`src/rtl/eca_array_engine.sv`:
```
// Elementary cellular automaton engine: loads a rule, seed and boundary mode, then streams generations 0..gens.
// Optional macro ECA_FIXED_POINT_EN ends a job early once the next generation equals the current one.
module eca_array_engine #(
   parameter int N     = 8,
   parameter int GEN_W = 16
) (
   input  logic             clk,
   input  logic             rst,
   input  logic             load_valid,
   output logic             load_ready,
   input  logic [7:0]       load_rule,
   input  logic [N-1:0]     load_state,
   input  logic [1:0]       load_bound,
   input  logic [GEN_W-1:0] load_gens,
   output logic             out_valid,
   input  logic             out_ready,
   output logic [N-1:0]     out_state,
   output logic [GEN_W-1:0] out_gen,
   output logic             done,
   output logic             fixed_pt
);

   typedef enum logic [1:0] {IDLE, RUN, DONE} state_t;

   state_t           state, state_nxt;
   logic [7:0]       rule_q;
   logic [1:0]       bound_q;
   logic [GEN_W-1:0] gens_q;
   logic             left_edge, right_edge;
   logic [N+1:0]     ext;
   logic [N-1:0]     next_cells;
   logic             beat_acc, last_beat, hit_fixed;

   // Edge neighbours: left of cell N-1 and right of cell 0; mode 11 behaves as wrap.
   always_comb begin
      left_edge  = out_state[0];
      right_edge = out_state[N-1];
      case (bound_q)
         2'b01: begin
            left_edge  = 1'b0;
            right_edge = 1'b0;
         end
         2'b10: begin
            left_edge  = 1'b1;
            right_edge = 1'b1;
         end
         default: ;
      endcase
   end

   assign ext = {left_edge, out_state, right_edge};

   // ext[i] is the right neighbour of cell i, so {L,C,R} is the 3-bit window ending at ext[i+2].
   always_comb begin
      next_cells = '0;
      for (int i = 0; i < N; i++) begin
         next_cells[i] = rule_q[ext[i+2 -: 3]];
      end
   end

`ifdef ECA_FIXED_POINT_EN
   assign hit_fixed = (next_cells == out_state);
`else
   assign hit_fixed = 1'b0;
`endif

   assign beat_acc  = out_valid & out_ready;
   assign last_beat = (out_gen == gens_q) | hit_fixed;

   always_ff @(posedge clk) begin
      if (rst) state <= IDLE;
      else     state <= state_nxt;
   end

   always_comb begin
      state_nxt  = state;
      load_ready = 1'b0;
      out_valid  = 1'b0;
      done       = 1'b0;
      case (state)
         IDLE: begin
            load_ready = 1'b1;
            if (load_valid) state_nxt = RUN;
         end
         RUN: begin
            out_valid = 1'b1;
            if (beat_acc && last_beat) state_nxt = DONE;
         end
         DONE: begin
            done      = 1'b1;
            state_nxt = IDLE;
         end
         default: state_nxt = IDLE;
      endcase
   end

   // The final beat leaves out_state/out_gen untouched, so out_gen can never pass gens_q.
   always_ff @(posedge clk) begin
      if (rst) begin
         rule_q    <= '0;
         bound_q   <= '0;
         gens_q    <= '0;
         out_state <= '0;
         out_gen   <= '0;
      end else if (state == IDLE && load_valid) begin
         rule_q    <= load_rule;
         bound_q   <= load_bound;
         gens_q    <= load_gens;
         out_state <= load_state;
         out_gen   <= '0;
      end else if (state == RUN && beat_acc && !last_beat) begin
         out_state <= next_cells;
         out_gen   <= out_gen + GEN_W'(1);
      end
   end

`ifdef ECA_FIXED_POINT_EN
   always_ff @(posedge clk) begin
      if (rst)                                 fixed_pt <= 1'b0;
      else if (state == IDLE && load_valid)    fixed_pt <= 1'b0;
      else if (state == RUN && beat_acc && hit_fixed) fixed_pt <= 1'b1;
   end
`else
   assign fixed_pt = 1'b0;
`endif

endmodule

```
`config.mk`:
```
export PLATFORM = ihp-sg13g2
export DESIGN_NAME = eca_array_engine
export DESIGN_NICKNAME = d
export VERILOG_FILES = /design/src/rtl/eca_array_engine.sv
export SDC_FILE = /design/constraint.sdc
export NUM_CORES = 1
export LEC_CHECK = 0
export BUFFER_PORTS_ARGS = -buffer_cell sg13g2_buf_2
export CAP_MARGIN = 20
export CORE_UTILIZATION = 45
export DETAILED_ROUTE_END_ITERATION = 10
export PLACE_DENSITY = 0.75
export SETUP_SLACK_MARGIN = 0.3
export SLEW_MARGIN = 5
export SYNTH_ARGS = -nofsm -noshare
export SYNTH_HDL_FRONTEND = slang
export SYNTH_SLANG_ARGS = --single-unit
```
`constraint.sdc`:
```
create_clock -name clk -period 2 [get_ports clk]
set_input_delay 0.1 -clock clk [delete_from_list [all_inputs] [get_ports clk]]
set_output_delay 0.1 -clock clk [all_outputs]
set_load 0.005 [all_outputs]
```
`ihp-sg13g2_excerpts/config.mk`:
```
# Some lines of ihp-sg13g2/config.mk
# The design's config.mk overrides what is set with ?=.
export DONT_USE_CELLS += \
sg13g2_lgcp_1 \
sg13g2_sighold \
sg13g2_slgcp_1 \
sg13g2_dfrbp_2
export CORE_MARGIN ?= 17.5
export PLACE_DENSITY ?= 0.65
export MIN_ROUTING_LAYER    ?= Metal2
export MAX_ROUTING_LAYER    ?= Metal5
```
`ihp-sg13g2_excerpts/tech.lef`:
```
# Some lines of ihp-sg13g2/lef/sg13g2_tech.lef
LAYER Metal1
  TYPE ROUTING ;
  DIRECTION HORIZONTAL ;
  PITCH 0.42 ;
  WIDTH 0.16 ;
END Metal1
LAYER Metal2
  TYPE ROUTING ;
  DIRECTION VERTICAL ;
  PITCH 0.48 ;
  WIDTH 0.20 ;
END Metal2
LAYER Metal3
  TYPE ROUTING ;
  DIRECTION HORIZONTAL ;
  PITCH 0.42 ;
  WIDTH 0.20 ;
END Metal3
LAYER Metal4
  TYPE ROUTING ;
  DIRECTION VERTICAL ;
  PITCH 0.48 ;
  WIDTH 0.20 ;
END Metal4
LAYER Metal5
  TYPE ROUTING ;
  DIRECTION HORIZONTAL ;
  PITCH 0.42 ;
  WIDTH 0.20 ;
END Metal5
# Some lines of ihp-sg13g2/lef/sg13g2_stdcell.lef
SITE CoreSite
  CLASS CORE ;
  SIZE 0.48 BY 3.78 ;
END CoreSite
```
`ihp-sg13g2_excerpts/setRC.tcl`:
```
# Some lines of ihp-sg13g2/setRC.tcl
# kohm/um and pF/um, for estimates until the routed wires are extracted.
set_layer_rc -layer Metal2 -resistance 2.53519E-03 -capacitance 1.69121E-04
set_layer_rc -layer Metal3 -resistance 1.54329E-03 -capacitance 1.82832E-04
set_layer_rc -layer Metal4 -resistance 6.31424E-04 -capacitance 1.66454E-04
set_layer_rc -layer Metal5 -resistance 6.84051E-04 -capacitance 8.57431E-05
set_wire_rc -signal -resistance 2.07259E-03 -capacitance 1.73072E-04
set_wire_rc -clock -resistance 2.48603E-03 -capacitance 1.44812E-04
```
`ihp-sg13g2_excerpts/cells.lib`:
```
/* An excerpt, not the whole library; the values are those that the flow read. Cells: for some kinds
   of gate, the type with the most instances after synthesis of the first run. Some cells of the
   worst setup path after synthesis of the first run are included. Some of that path's arcs have
   their delay table, in full. Everything else is left out. */
/* ihp-sg13g2/lib/sg13g2_stdcell_typ_1p20V_25C.lib */
library (sg13g2_stdcell_typ_1p20V_25C) {
  delay_model : table_lookup;
  capacitive_load_unit (1,pf);
  leakage_power_unit : "1pW";
  time_unit : "1ns";
  voltage_unit : "1V";
  input_threshold_pct_fall : 50;
  input_threshold_pct_rise : 50;
  nom_temperature : 25;
  nom_voltage : 1.2;
  output_threshold_pct_fall : 50;
  output_threshold_pct_rise : 50;
  slew_lower_threshold_pct_fall : 20;
  slew_lower_threshold_pct_rise : 20;
  slew_upper_threshold_pct_fall : 80;
  slew_upper_threshold_pct_rise : 80;
  operating_conditions (sg13g2_stdcell_typ_1p20V_25C) {
    process : 1;
    temperature : 25;
    voltage : 1.2;
  }
  lu_table_template (TIMING_DELAY_7x7ds1) {
    variable_1 : input_net_transition;
    variable_2 : total_output_net_capacitance;
  }
  cell (sg13g2_a21oi_1) {
    area : 9.072;
    cell_leakage_power : 114.477;
    pin (Y) {
      direction : "output";
      function : "!((A1*A2)+B1)";
      max_capacitance : 0.3;
    }
    pin (A1) {
      direction : "input";
      capacitance : 0.00301392;
    }
    pin (A2) {
      direction : "input";
      capacitance : 0.00304949;
    }
    pin (B1) {
      direction : "input";
      capacitance : 0.00287829;
    }
  }
  cell (sg13g2_dfrbpq_1) {
    area : 48.9888;
    cell_leakage_power : 510.516;
    pin (Q) {
      direction : "output";
      function : "IQ";
      max_capacitance : 0.3;
      timing () {
        related_pin : "CLK";
        timing_sense : non_unate;
        timing_type : rising_edge;
        cell_rise (TIMING_DELAY_7x7ds1) {
          index_1 ("0.0186, 0.0966, 0.174, 0.3294, 0.6408, 1.263, 2.5074");
          index_2 ("0.001, 0.0234, 0.039, 0.0648, 0.108, 0.18, 0.3");
          values ( \
            "0.156312, 0.221556, 0.264872, 0.336742, 0.456284, 0.655461, 0.98727", \
            "0.193883, 0.259702, 0.303134, 0.374646, 0.494267, 0.693571, 1.02603", \
            "0.219552, 0.28525, 0.328671, 0.400172, 0.519756, 0.718981, 1.05283", \
            "0.258003, 0.323679, 0.367198, 0.438686, 0.558207, 0.75734, 1.0894", \
            "0.313349, 0.378983, 0.422406, 0.494019, 0.613563, 0.812697, 1.14462", \
            "0.389671, 0.455303, 0.498808, 0.570266, 0.689911, 0.889149, 1.22102", \
            "0.492522, 0.55849, 0.601935, 0.673454, 0.793027, 0.992345, 1.32417" \
          );
        }
      }
    }
    pin (CLK) {
      direction : "input";
      capacitance : 0.00276968;
    }
    pin (D) {
      direction : "input";
      capacitance : 0.00141962;
    }
    pin (RESET_B) {
      direction : "input";
      capacitance : 0.00508666;
    }
    ff (IQ,IQN) {
      clear : "RESET_B'";
      clocked_on : "CLK";
      next_state : "D";
    }
  }
  cell (sg13g2_nand2_1) {
    area : 7.2576;
    cell_leakage_power : 81.2456;
    pin (Y) {
      direction : "output";
      function : "!(A*B)";
      max_capacitance : 0.3;
    }
    pin (A) {
      direction : "input";
      capacitance : 0.00288593;
    }
    pin (B) {
      direction : "input";
      capacitance : 0.00297812;
    }
  }
  cell (sg13g2_nor2_1) {
    area : 7.2576;
    cell_leakage_power : 82.9235;
    pin (Y) {
      direction : "output";
      function : "!(A+B)";
      max_capacitance : 0.3;
    }
    pin (A) {
      direction : "input";
      capacitance : 0.00304068;
    }
    pin (B) {
      direction : "input";
      capacitance : 0.00291906;
    }
  }
  cell (sg13g2_or3_1) {
    area : 12.7008;
    pin (X) {
      direction : "output";
      function : "(A+B+C)";
      max_capacitance : 0.3;
      timing () {
        related_pin : "B";
        timing_sense : positive_unate;
        timing_type : combinational;
        cell_fall (TIMING_DELAY_7x7ds1) {
          index_1 ("0.0186, 0.0966, 0.174, 0.3294, 0.6408, 1.263, 2.5074");
          index_2 ("0.001, 0.0234, 0.039, 0.0648, 0.108, 0.18, 0.3");
          values ( \
            "0.128107, 0.203094, 0.240933, 0.300179, 0.396809, 0.556906, 0.823261", \
            "0.156272, 0.231527, 0.269774, 0.328907, 0.425563, 0.585704, 0.852069", \
            "0.177169, 0.254006, 0.292505, 0.351961, 0.448708, 0.608977, 0.87564", \
            "0.209146, 0.28931, 0.328312, 0.388304, 0.485781, 0.645965, 0.91237", \
            "0.253286, 0.340232, 0.380473, 0.440705, 0.538595, 0.699444, 0.966367", \
            "0.31122, 0.411361, 0.453286, 0.516435, 0.613602, 0.774322, 1.04102", \
            "0.38955, 0.50993, 0.557556, 0.623937, 0.725409, 0.886033, 1.15326" \
          );
        }
      }
    }
    pin (A) {
      direction : "input";
      capacitance : 0.00259423;
    }
    pin (B) {
      direction : "input";
      capacitance : 0.00252763;
    }
    pin (C) {
      direction : "input";
      capacitance : 0.00240308;
    }
  }
}
```
; ---- Use of the excerpt's cells after synthesis of the first run
[synth_cells_by_type]
columns = cell_type, n, area_um2
row1 = nand2_1, 65, 471.7
row2 = dfrbpq_1, 52, 2547.4
row3 = a21oi_1, 33, 299.4
row4 = nor2_1, 24, 174.2
row5 = or3_1, 1, 12.7
row6 = types not in the excerpt (26), 151, 2063.0
row7 = total, 326, 5568.4

; ---- Slew, load and delay along the worst setup path after synthesis of the first run
; Ideal clock, no wire load.
[synth_path_start]
path_type = reg-to-reg
launch_clk_at_ns = 0.0000
[synth_path_arcs]
columns = cell_type, pins, edges, input_transition_ns, fanout, load_pF, cell_delay_ns
row1 = dfrbpq_1, CLK->Q, rise->rise, 0.0000, 6, 0.0243, 0.2149
row2 = and3_2, A->X, rise->rise, 0.1067, 6, 0.0176, 0.1826
row3 = nand4_1, C->Y, rise->fall, 0.0629, 5, 0.0196, 0.2432
row4 = nor3_2, A->Y, fall->rise, 0.2467, 2, 0.0062, 0.1440
row5 = nand3_1, C->Y, rise->fall, 0.0920, 3, 0.0108, 0.1430
row6 = or3_1, B->X, fall->fall, 0.1193, 1, 0.0030, 0.1692
row7 = a21oi_1, A2->Y, fall->rise, 0.0351, 1, 0.0014, 0.0633
[synth_path_end]
arrival_ns = 1.1603
required_ns = 1.8725
setup_slack_ns = 0.7122

==> out/results.ini, run 1 <==
[run_status]
outcome = finished, final reports clean

[yosys]
synthCells = 326
ys_ff_latch = 52
avgSynthCellArea_um2 = 17.1
ys_types = 31
ys_warn_count = 1
yosysSeqAreaShare = 0.457
synth_area_um2 = 5570

[hold_path]
hp-start = load_state[6]
hp-class = primary input to register

[die]
coreArea_um2 = 12200
num_rows = 29
die_h_um = 146
n_tap_cell = 0
io_pins = 66
dieWidth_um = 146
die_area_um2 = 21400
initial_core_util = 0.458

[setup_path]
arrival_ps = 1610
crit_path_start = out_gen[1]
worst-path-buf-inv = 0
critPathRequiredTime_ps = 2110
cp_max_fo = 6
cp-end-kind = register
cp_top_family = simple AND/OR/NAND/NOR gates
r2r_setup_slack_ps = 500
critPathMaxStageDelay_ps = 320
cp-start-kind = register
crit_slowest_cell = nand4_1
reg2reg_from = out_gen[1]
critPathKind = register to register
path_cells = and3_2 -> nand4_1 -> nor3_2 -> nand3_1 -> or3_1 -> a21oi_1

[power_and_ir_drop]
combPwrFrac = 0.142
powerDensity_nw_per_um2 = 329
pwr-share-seq = 0.681
netSwitchingFraction = 0.187
internal-power_mw = 1.80
ir_drop_mv = 3.50
power.share.clock = 0.177
switchingPower_mw = 0.415
leakage_nw = 363

[timing]
worstMarginPinSlew_ps = 373
period_share = 0.749
drv_fanout = 0
finalHoldViolations = 0
tns_ps = 0
fin_crit_ps = 1500
rsz0062_at_grt = no
setup_viol = 0
postLayoutSetupSlackWorst_ps = 503
fin_worst_skew_ps = 4.94
max_freq_ghz = 0.668
slew_headroom = 0.851
drv_slew = 0

[clock_tree]
htreeDepth = 3
cts_buffers = 9
path_clk_slew_ps = 50
cts_sinks = 52
tritoncts = built
clockRootBuffer = buf_4
clock_path_buffers = 2
clock_latency_ps = 230

[global_routing]
grt_pass1_wl_um = 17500
first_global_vias = 2693
antenna_found_initial = 0
overflow = 0
grtUsageTotal = 0.0726
grt_max_degree = 9

[detailed_routing]
vias = 2612
routedWlPerCell_um = 24.2
routed_wl_um = 11200
antenna_left = 0
drtIter0Drc = 162
dr.pass1.iters = 4
drc = 0
viasPerCell = 5.67

[cells_and_area]
diodes = 0
layout-drive-gt1-share = 0.174
areaGrowthSynthToFinish_pct = 20.8
nNetsFinal = 497

[place]
routabilityCongestion = 0.501
place_ws_ps = 350
hpwl_um = 8960
portBuffers = 64

[run]
max_cap_violations = 0

==> routing by layer <==
layer / routed length, µm / vias up / track usage
Metal3: 4650 / 39 / 0.108
Metal2: 6310 / 1160 / 0.192
Metal1: - / 1411 / -
Metal4: 185 / 2 / 0
Metal5: 9 / - / 0
==> per-stage QoR <==
step                std cells  hold WS, ps  utilization  instance area, µm²  total power, mW
global placement          446          271        0.539                6550             1.83
floorplan                 377          199            -                5940             1.73
detailed placement        446          274        0.539                6550             1.84
CTS                       459         16.9        0.552                6710             2.22
finish                    461         28.2        0.554                6730             2.22
global route              461        0.348        0.554                6730             2.31
==> synth_stat cells, drive strengths merged <==
cell type,instances,area share
nand2,66,0.087
dfrbpq,52,0.46
a21oi,33,0.054
nor2,25,0.033
buf,24,0.032
xor2,19,0.050
mux4,16,0.11
o21ai,14,0.023
nand3,12,0.020
nor3,10,0.018
nor4,8,0.018
xnor2,8,0.021
nand4,6,0.012
and2,5,0.0081
inv,5,0.0049
mux2,5,0.016
and4,4,0.010
a221oi,3,0.0078
nor2b,3,0.0049
and3,2,0.0046
a21o,1,0.0023
nand2b,1,0.0016
nand3b,1,0.0023
or3,1,0.0023
tiehi,1,0.0013
tielo,1,0.0013
==> worst reg2reg max path, delay by kind of cell, from the launching register on <==
kind	cells	stage delay [ps]
and+or+nand+nor	5	1040
AOI/OAI and AO/OA	1	70
DFF	1	260
==> kinds of logic (layout without fill, tap and decap cells) <==
family	count (synthesis)	count (layout)	synth area share
AND/OR/NAND/NOR	144	144	0.221
buffers and inverters	29	113	0.0365
multiplexers	21	21	0.126
flip-flops	52	52	0.457
other	2	53	0.00261
XOR/XNOR	27	27	0.0704
AO/OA/AOI/OAI	51	51	0.0867
==> cell type report <==
| class | instances | area, µm² |
|---|---|---|
| clock buffers | 9 | 131 |
| repair buffers | 95 | 813 |
| flip-flops and latches | 52 | 2550 |
| clock inverters | 4 | 21.8 |
| tie cells | 53 | 385 |
| fillers | 704 | 5430 |
| inverters | 5 | 27.2 |
| multi-input cells | 243 | 2800 |
==> state kept, by name (all words and copies together) (netlist names) <==
name / flops
bound_q: 2
out_state: 8
rule_q: 8
gens_q: 16
out_gen: 16
state: 2
==> power by group through the flow <==
| stage | Combinational [mW] | Clock (mW) | Sequential (mW) |
|---|---|---|---|
| 3_3_place_gp | 0.298 | 0 | 1.53 |
| 3_5_place_dp | 0.307 | 0 | 1.53 |
| 6_report | 0.314 | 0.392 | 1.51 |
| 5_1_grt | 0.343 | 0.451 | 1.51 |
| 4_1_cts | 0.308 | 0.408 | 1.51 |
| 2_1_floorplan | 0.228 | 0 | 1.51 |
==> placed cells by master (no fill, tap or decap), drive strengths merged <==
cell type	count
buf	104
nand2	66
dfrbpq	52
tiehi	52
a21oi	33
nor2	25
xor2	19
mux4	16
o21ai	14
nand3	12
nor3	10
inv	9
xnor2	8
nor4	8
nand4	6
and2	5
mux2	5
and4	4
nor2b	3
a221oi	3
and3	2
a21o	1
nand2b	1
nand3b	1
or3	1
tielo	1
==> worst paths after layout <==
path                                     end  cells after the start
worst min-delay path            out_state[6]                      3
worst max register to register   out_gen[15]                      6
worst min register to register     rule_q[1]                      2
worst max-delay path             out_gen[15]                      6
==> repair_timing <==
action	4_1_cts	5_1_grt
setup endpoints to repair	0	15
gates resized for setup	0	0
hold buffers	0	0
setup buffers	0	2
(Power assumes the default switching activity.)
==> run 2: changes to the inputs <==
==> constraint.sdc (replaced) <==
create_clock -name clk -period 1.47 [get_ports clk]
set_input_delay 0.0735 -clock clk [delete_from_list [all_inputs] [get_ports clk]]
set_output_delay 0.0735 -clock clk [all_outputs]
set_load 0.005 [all_outputs]
==> out/results.ini, run 2 (same netlist as run 1, synthesis figures left out) <==
[cells_and_area]
areaGrowthSynthToFinish_pct = 37.4
diodes = 0
nNetsFinal = 559
multi_input_area_um2 = 2940
final_common_cell = buf_2
instances_no_fill = 526
layout-drive-gt1-share = 0.243
layout_common_cells = buf_2 (77), nand2_1 (65), buf_1 (54)
n_fill_cell = 627
seq_area_um2 = 2570
final_area_um2 = 7650
top_regs = gens_q: 16 flops, out_gen: 16 flops
final_core_util = 0.629

[setup_path]
r2r_setup_slack_ps = 160
critPathKind = register to register
critPathRequiredTime_ps = 1590
cp_max_fo = 5
cp-start-kind = register
cp-end-kind = register
arrival_ps = 1430

[global_routing]
grt_pass1_wl_um = 19500
overflow = 0
first_global_vias = 2977
grtUsageTotal = 0.0814
antenna_found_initial = 0
grt_max_degree = 9

[detailed_routing]
drc = 0
routed.top_layer = Metal5
wl_metal4_um = 691
dr.pass1.iters = 4
viasPerCell = 5.62
vias = 2955
wl_metal3_um = 5090
metal2_length_um = 6840
routedWlPerCell_um = 24.0
drtIter0Drc = 242
routed_wl_um = 12600
antenna_left = 0

[clock_tree]
path_clk_slew_ps = 50
htreeDepth = 3
tritoncts = built
clockRootBuffer = buf_4
cts_sinks = 52
clock_path_buffers = 2
clock_latency_ps = 240
cts_buffers = 9

[timing]
tns_ps = 0
drv_slew = 0
drv_fanout = 0
finalHoldViolations = 0
period_share = 0.892
slew_headroom = 0.847
fin_crit_ps = 1310
setup_viol = 0
max_freq_ghz = 0.763
worstMarginPinSlew_ps = 383
fin_worst_skew_ps = 7.66
rsz0062_at_grt = yes

[hold_path]
hp-class = primary input to register

[place]
portBuffers = 64
dp.cells = 457
hpwl_um = 9360
post_dp_cell_area_um2 = 6700
routabilityCongestion = 0.489

[die]
initial_core_util = 0.458
dieWidth_um = 146
die_h_um = 146
n_tap_cell = 0
num_rows = 29
coreArea_um2 = 12200
die_area_um2 = 21400
io_pins = 66

[power_and_ir_drop]
powerDensity_nw_per_um2 = 413
leakage_nw = 325
ir_drop_mv = 4.96
p_total_mw = 3.16

[run_status]
outcome = finished, final reports clean

[run]
max_cap_violations = 0

-- run 2: cell count changes in the layout (fill, tap and decap cells not counted), moves of 3 or more --
| cell | before | now |
|---|---|---|
| nor4_2 | 1 | 8 |
| nor4_1 | 7 | 0 |
| buf_1 | 30 | 54 |
| dlygate4sd3_1 | 0 | 27 |
| dfrbpq_2 | 0 | 14 |
| nor3_2 | 1 | 6 |
| nor3_1 | 9 | 4 |
| buf_2 | 64 | 77 |
| nor2_1 | 24 | 21 |
| nor2_2 | 1 | 4 |
| dfrbpq_1 | 52 | 38 |
-- run 2: worst max-delay path, cell delays in order, from the launching register on --
cell and delay, ps:
dfrbpq_2 210, xor2_1 110, nor4_2 210, nand4_1 160, buf_2 130, buf_2 90
nand4_1 70, xnor2_1 100, and2_1 100
-- run 2: repair_timing --
action                                  4_1_cts  5_1_grt
cloned                                        0        0
setup buffers                                18        8
pin swaps                                    23       18
hold endpoints to repair                     21        6
endpoints found under the setup margin       38       41
hold buffers                                 21        6
resized for setup                            19       14
-- run 2: final cells by class --
| type | count | area share |
|---|---|---|
| clock inverters | 4 | 0.00285 |
| flip-flops and latches | 52 | 0.336 |
| inverters | 5 | 0.00356 |
| repair buffers | 157 | 0.202 |
| multi-input cells | 243 | 0.385 |
| tie cells | 53 | 0.0503 |
| clock buffers | 12 | 0.0199 |
-- run 2: worst paths after layout --
| path | startpoint | to | cells past startpoint |
|---|---|---|---|
| worst max-delay path | out_gen[1] | out_gen[14] | 8 |
| worst min-delay path | load_rule[5] | rule_q[5] | 3 |
| worst max register to register | out_gen[1] | out_gen[14] | 8 |
| worst min register to register | rule_q[1] | rule_q[1] | 2 |
-- run 2: power by group --
group | switching, mW | internal (mW) | total, mW
clock network | 0.328 | 0.257 | 0.585
logic | 0.228 | 0.288 | 0.516
registers | 0.0627 | 1.99 | 2.06
total | 0.618 | 2.54 | 3.16
-- run 2: per-stage QoR --
step           hold slack [ps]  setup WS [ps]
4_1_cts                   1.87            232
3_3_place_gp               244            160
6_report                  17.5            159
3_5_place_dp               246            125
2_1_floorplan              172            285
5_1_grt                 0.0636            125
-- run 2: layer usage --
layer / track usage / up-vias
Metal5: 0 / -
Metal1: - / 1540
Metal2: 0.219 / 1304
Metal4: 0.00173 / 2
Metal3: 0.117 / 109
==> run 3: changes to the inputs <==
--- a/config.mk
+++ b/config.mk
@@ -7,9 +7,9 @@
 export LEC_CHECK = 0
 export BUFFER_PORTS_ARGS = -buffer_cell sg13g2_buf_2
 export CAP_MARGIN = 20
-export CORE_UTILIZATION = 45
+export CORE_UTILIZATION = 56
 export DETAILED_ROUTE_END_ITERATION = 10
-export PLACE_DENSITY = 0.75
+export PLACE_DENSITY = 0.91
 export SETUP_SLACK_MARGIN = 0.3
 export SLEW_MARGIN = 5
 export SYNTH_ARGS = -nofsm -noshare
==> out/results.ini, run 3 (same netlist as run 1, synthesis figures left out) <==
[setup_path]
arrival_ps = 1500
r2r_setup_slack_ps = 80
critPathKind = register to register
cp_max_fo = 6
reg2reg_from = out_gen[0]
cp-start-kind = register
path_cells = xor2_1 -> nor4_2 -> buf_1 -> and4_2 -> nor4_2 -> buf_1 -> xnor2_1 -> nor2_1
crit_slowest_cell = and4_2
reg2reg_depth = 8
cp-end-kind = register
critPathRequiredTime_ps = 1580
worst-path-buf-inv = 2
crit_path_start = out_gen[0]
critPathMaxStageDelay_ps = 240
cp_top_family = simple AND/OR/NAND/NOR gates
r2r-end = out_gen[10]

[hold_path]
hold_path_end = rule_q[0]
hp-start = load_rule[0]
min_path_cells = 3
hp-class = primary input to register

[detailed_routing]
routed_wl_um = 14500
drtIter0Drc = 288
viasPerCell = 6.24
routedWlPerCell_um = 27.7
vias = 3266
antenna_left = 0
drc = 0
dr.pass1.iters = 5

[cells_and_area]
layout_common_cells = buf_2 (71), buf_1 (66), nand2_1 (64)
nNetsFinal = 556
multi_input_area_um2 = 2960
n_fill_cell = 359
final_common_cell = buf_2
layout-drive-gt1-share = 0.254
seq_area_um2 = 2580
top_regs = gens_q: 16 flops, out_gen: 16 flops
diodes = 0
areaGrowthSynthToFinish_pct = 36.1
final_area_um2 = 7580

[global_routing]
grt_pass1_wl_um = 19400
grt_max_degree = 9
overflow = 0
first_global_vias = 2904
grtUsageTotal = 0.0958
antenna_found_initial = 0

[die]
io_pins = 66
num_rows = 26
n_tap_cell = 0
dieWidth_um = 135
die_h_um = 135
die_area_um2 = 18100
coreArea_um2 = 9770
initial_core_util = 0.570

[power_and_ir_drop]
pwr-share-seq = 0.644
powerDensity_nw_per_um2 = 422
switchingPower_mw = 0.653
power.share.clock = 0.184
leakage_nw = 195
ir_drop_mv = 8.36
netSwitchingFraction = 0.204
internal-power_mw = 2.55
combPwrFrac = 0.172

[run_status]
outcome = finished, final reports clean

[timing]
worstMarginPinSlew_ps = 366
drv_slew = 0
tns_ps = 0
max_freq_ghz = 0.721
finalHoldViolations = 0
drv_fanout = 0
fin_worst_skew_ps = 7.75
rsz0062_at_grt = yes
period_share = 0.943
setup_viol = 0
postLayoutSetupSlackWorst_ps = 83.7
slew_headroom = 0.854
fin_crit_ps = 1390
whs_ps = 3.70

[place]
place_ws_ps = 60.1
portBuffers = 64
post_dp_cell_area_um2 = 6680
hpwl_um = 9390
routabilityCongestion = 0.498

[clock_tree]
path_clk_slew_ps = 60
tritoncts = built
htreeDepth = 3
cts_buffers = 9
cts_sinks = 52
clock_latency_ps = 240
clockRootBuffer = buf_4
clock_path_buffers = 2

[run]
max_cap_violations = 0

[run 3: power groups by stage]
stage / Clock, mW / Sequential [mW] / Combinational [mW]
after floorplan: 0 / 2.05 / 0.317
after detailed placement: 0 / 2.08 / 0.429
after global placement: 0 / 2.08 / 0.414
after global routing: 0.650 / 2.07 / 0.593
final: 0.588 / 2.06 / 0.550
after CTS: 0.583 / 2.06 / 0.468
[run 3: metrics by stage]
stage               std cells  utilization  total power [mW]
floorplan                 377            -              2.37
global placement          454        0.684              2.49
detailed placement        454        0.684              2.51
CTS                       489        0.732              3.11
global route              523        0.776              3.31
finish                    523        0.776              3.20
[run 3: worst max-delay path by stage]
stage          slack [ps]  cells past startpoint     endpoint
3_5_place_dp           60                      8   out_gen[6]
2_1_floorplan         290                      6  out_gen[15]
6_report               80                      8  out_gen[10]
4_1_cts               170                      9  out_gen[14]
3_3_place_gp          100                      8   out_gen[6]
5_1_grt                10                      8  out_gen[10]
[run 3: cell type report]
type                            instances  area share
Clock buffer                           12      0.0201
Clock inverter                          4     0.00287
Inverter                                5     0.00359
Multi-Input combinational cell        243       0.391
Sequential cell                        52       0.341
Tie cell                               53      0.0508
Timing Repair Buffer                  154       0.191
[run 3: timing repair]
item,in CTS,in global routing
setup endpoints to repair,26,48
hold endpoints to repair,10,5
hold buffers,10,5
resized for setup,14,27
pin swaps,23,23
setup buffers,9,29
[run 3: per-layer routing]
layer   routed length, µm  GRT usage  part of all wire
Metal2               7560      0.267              0.52
Metal3               5330      0.131              0.37
Metal4               1510    0.00156              0.10
Metal5                 75          0            0.0052
[run 3: tightest hold or removal path: cells and delay by family]
family                 cells  cell delay (ps)
AO/OA/AOI/OAI              1               50
AND/OR/NAND/NOR            1               30
buffers and inverters      1               60
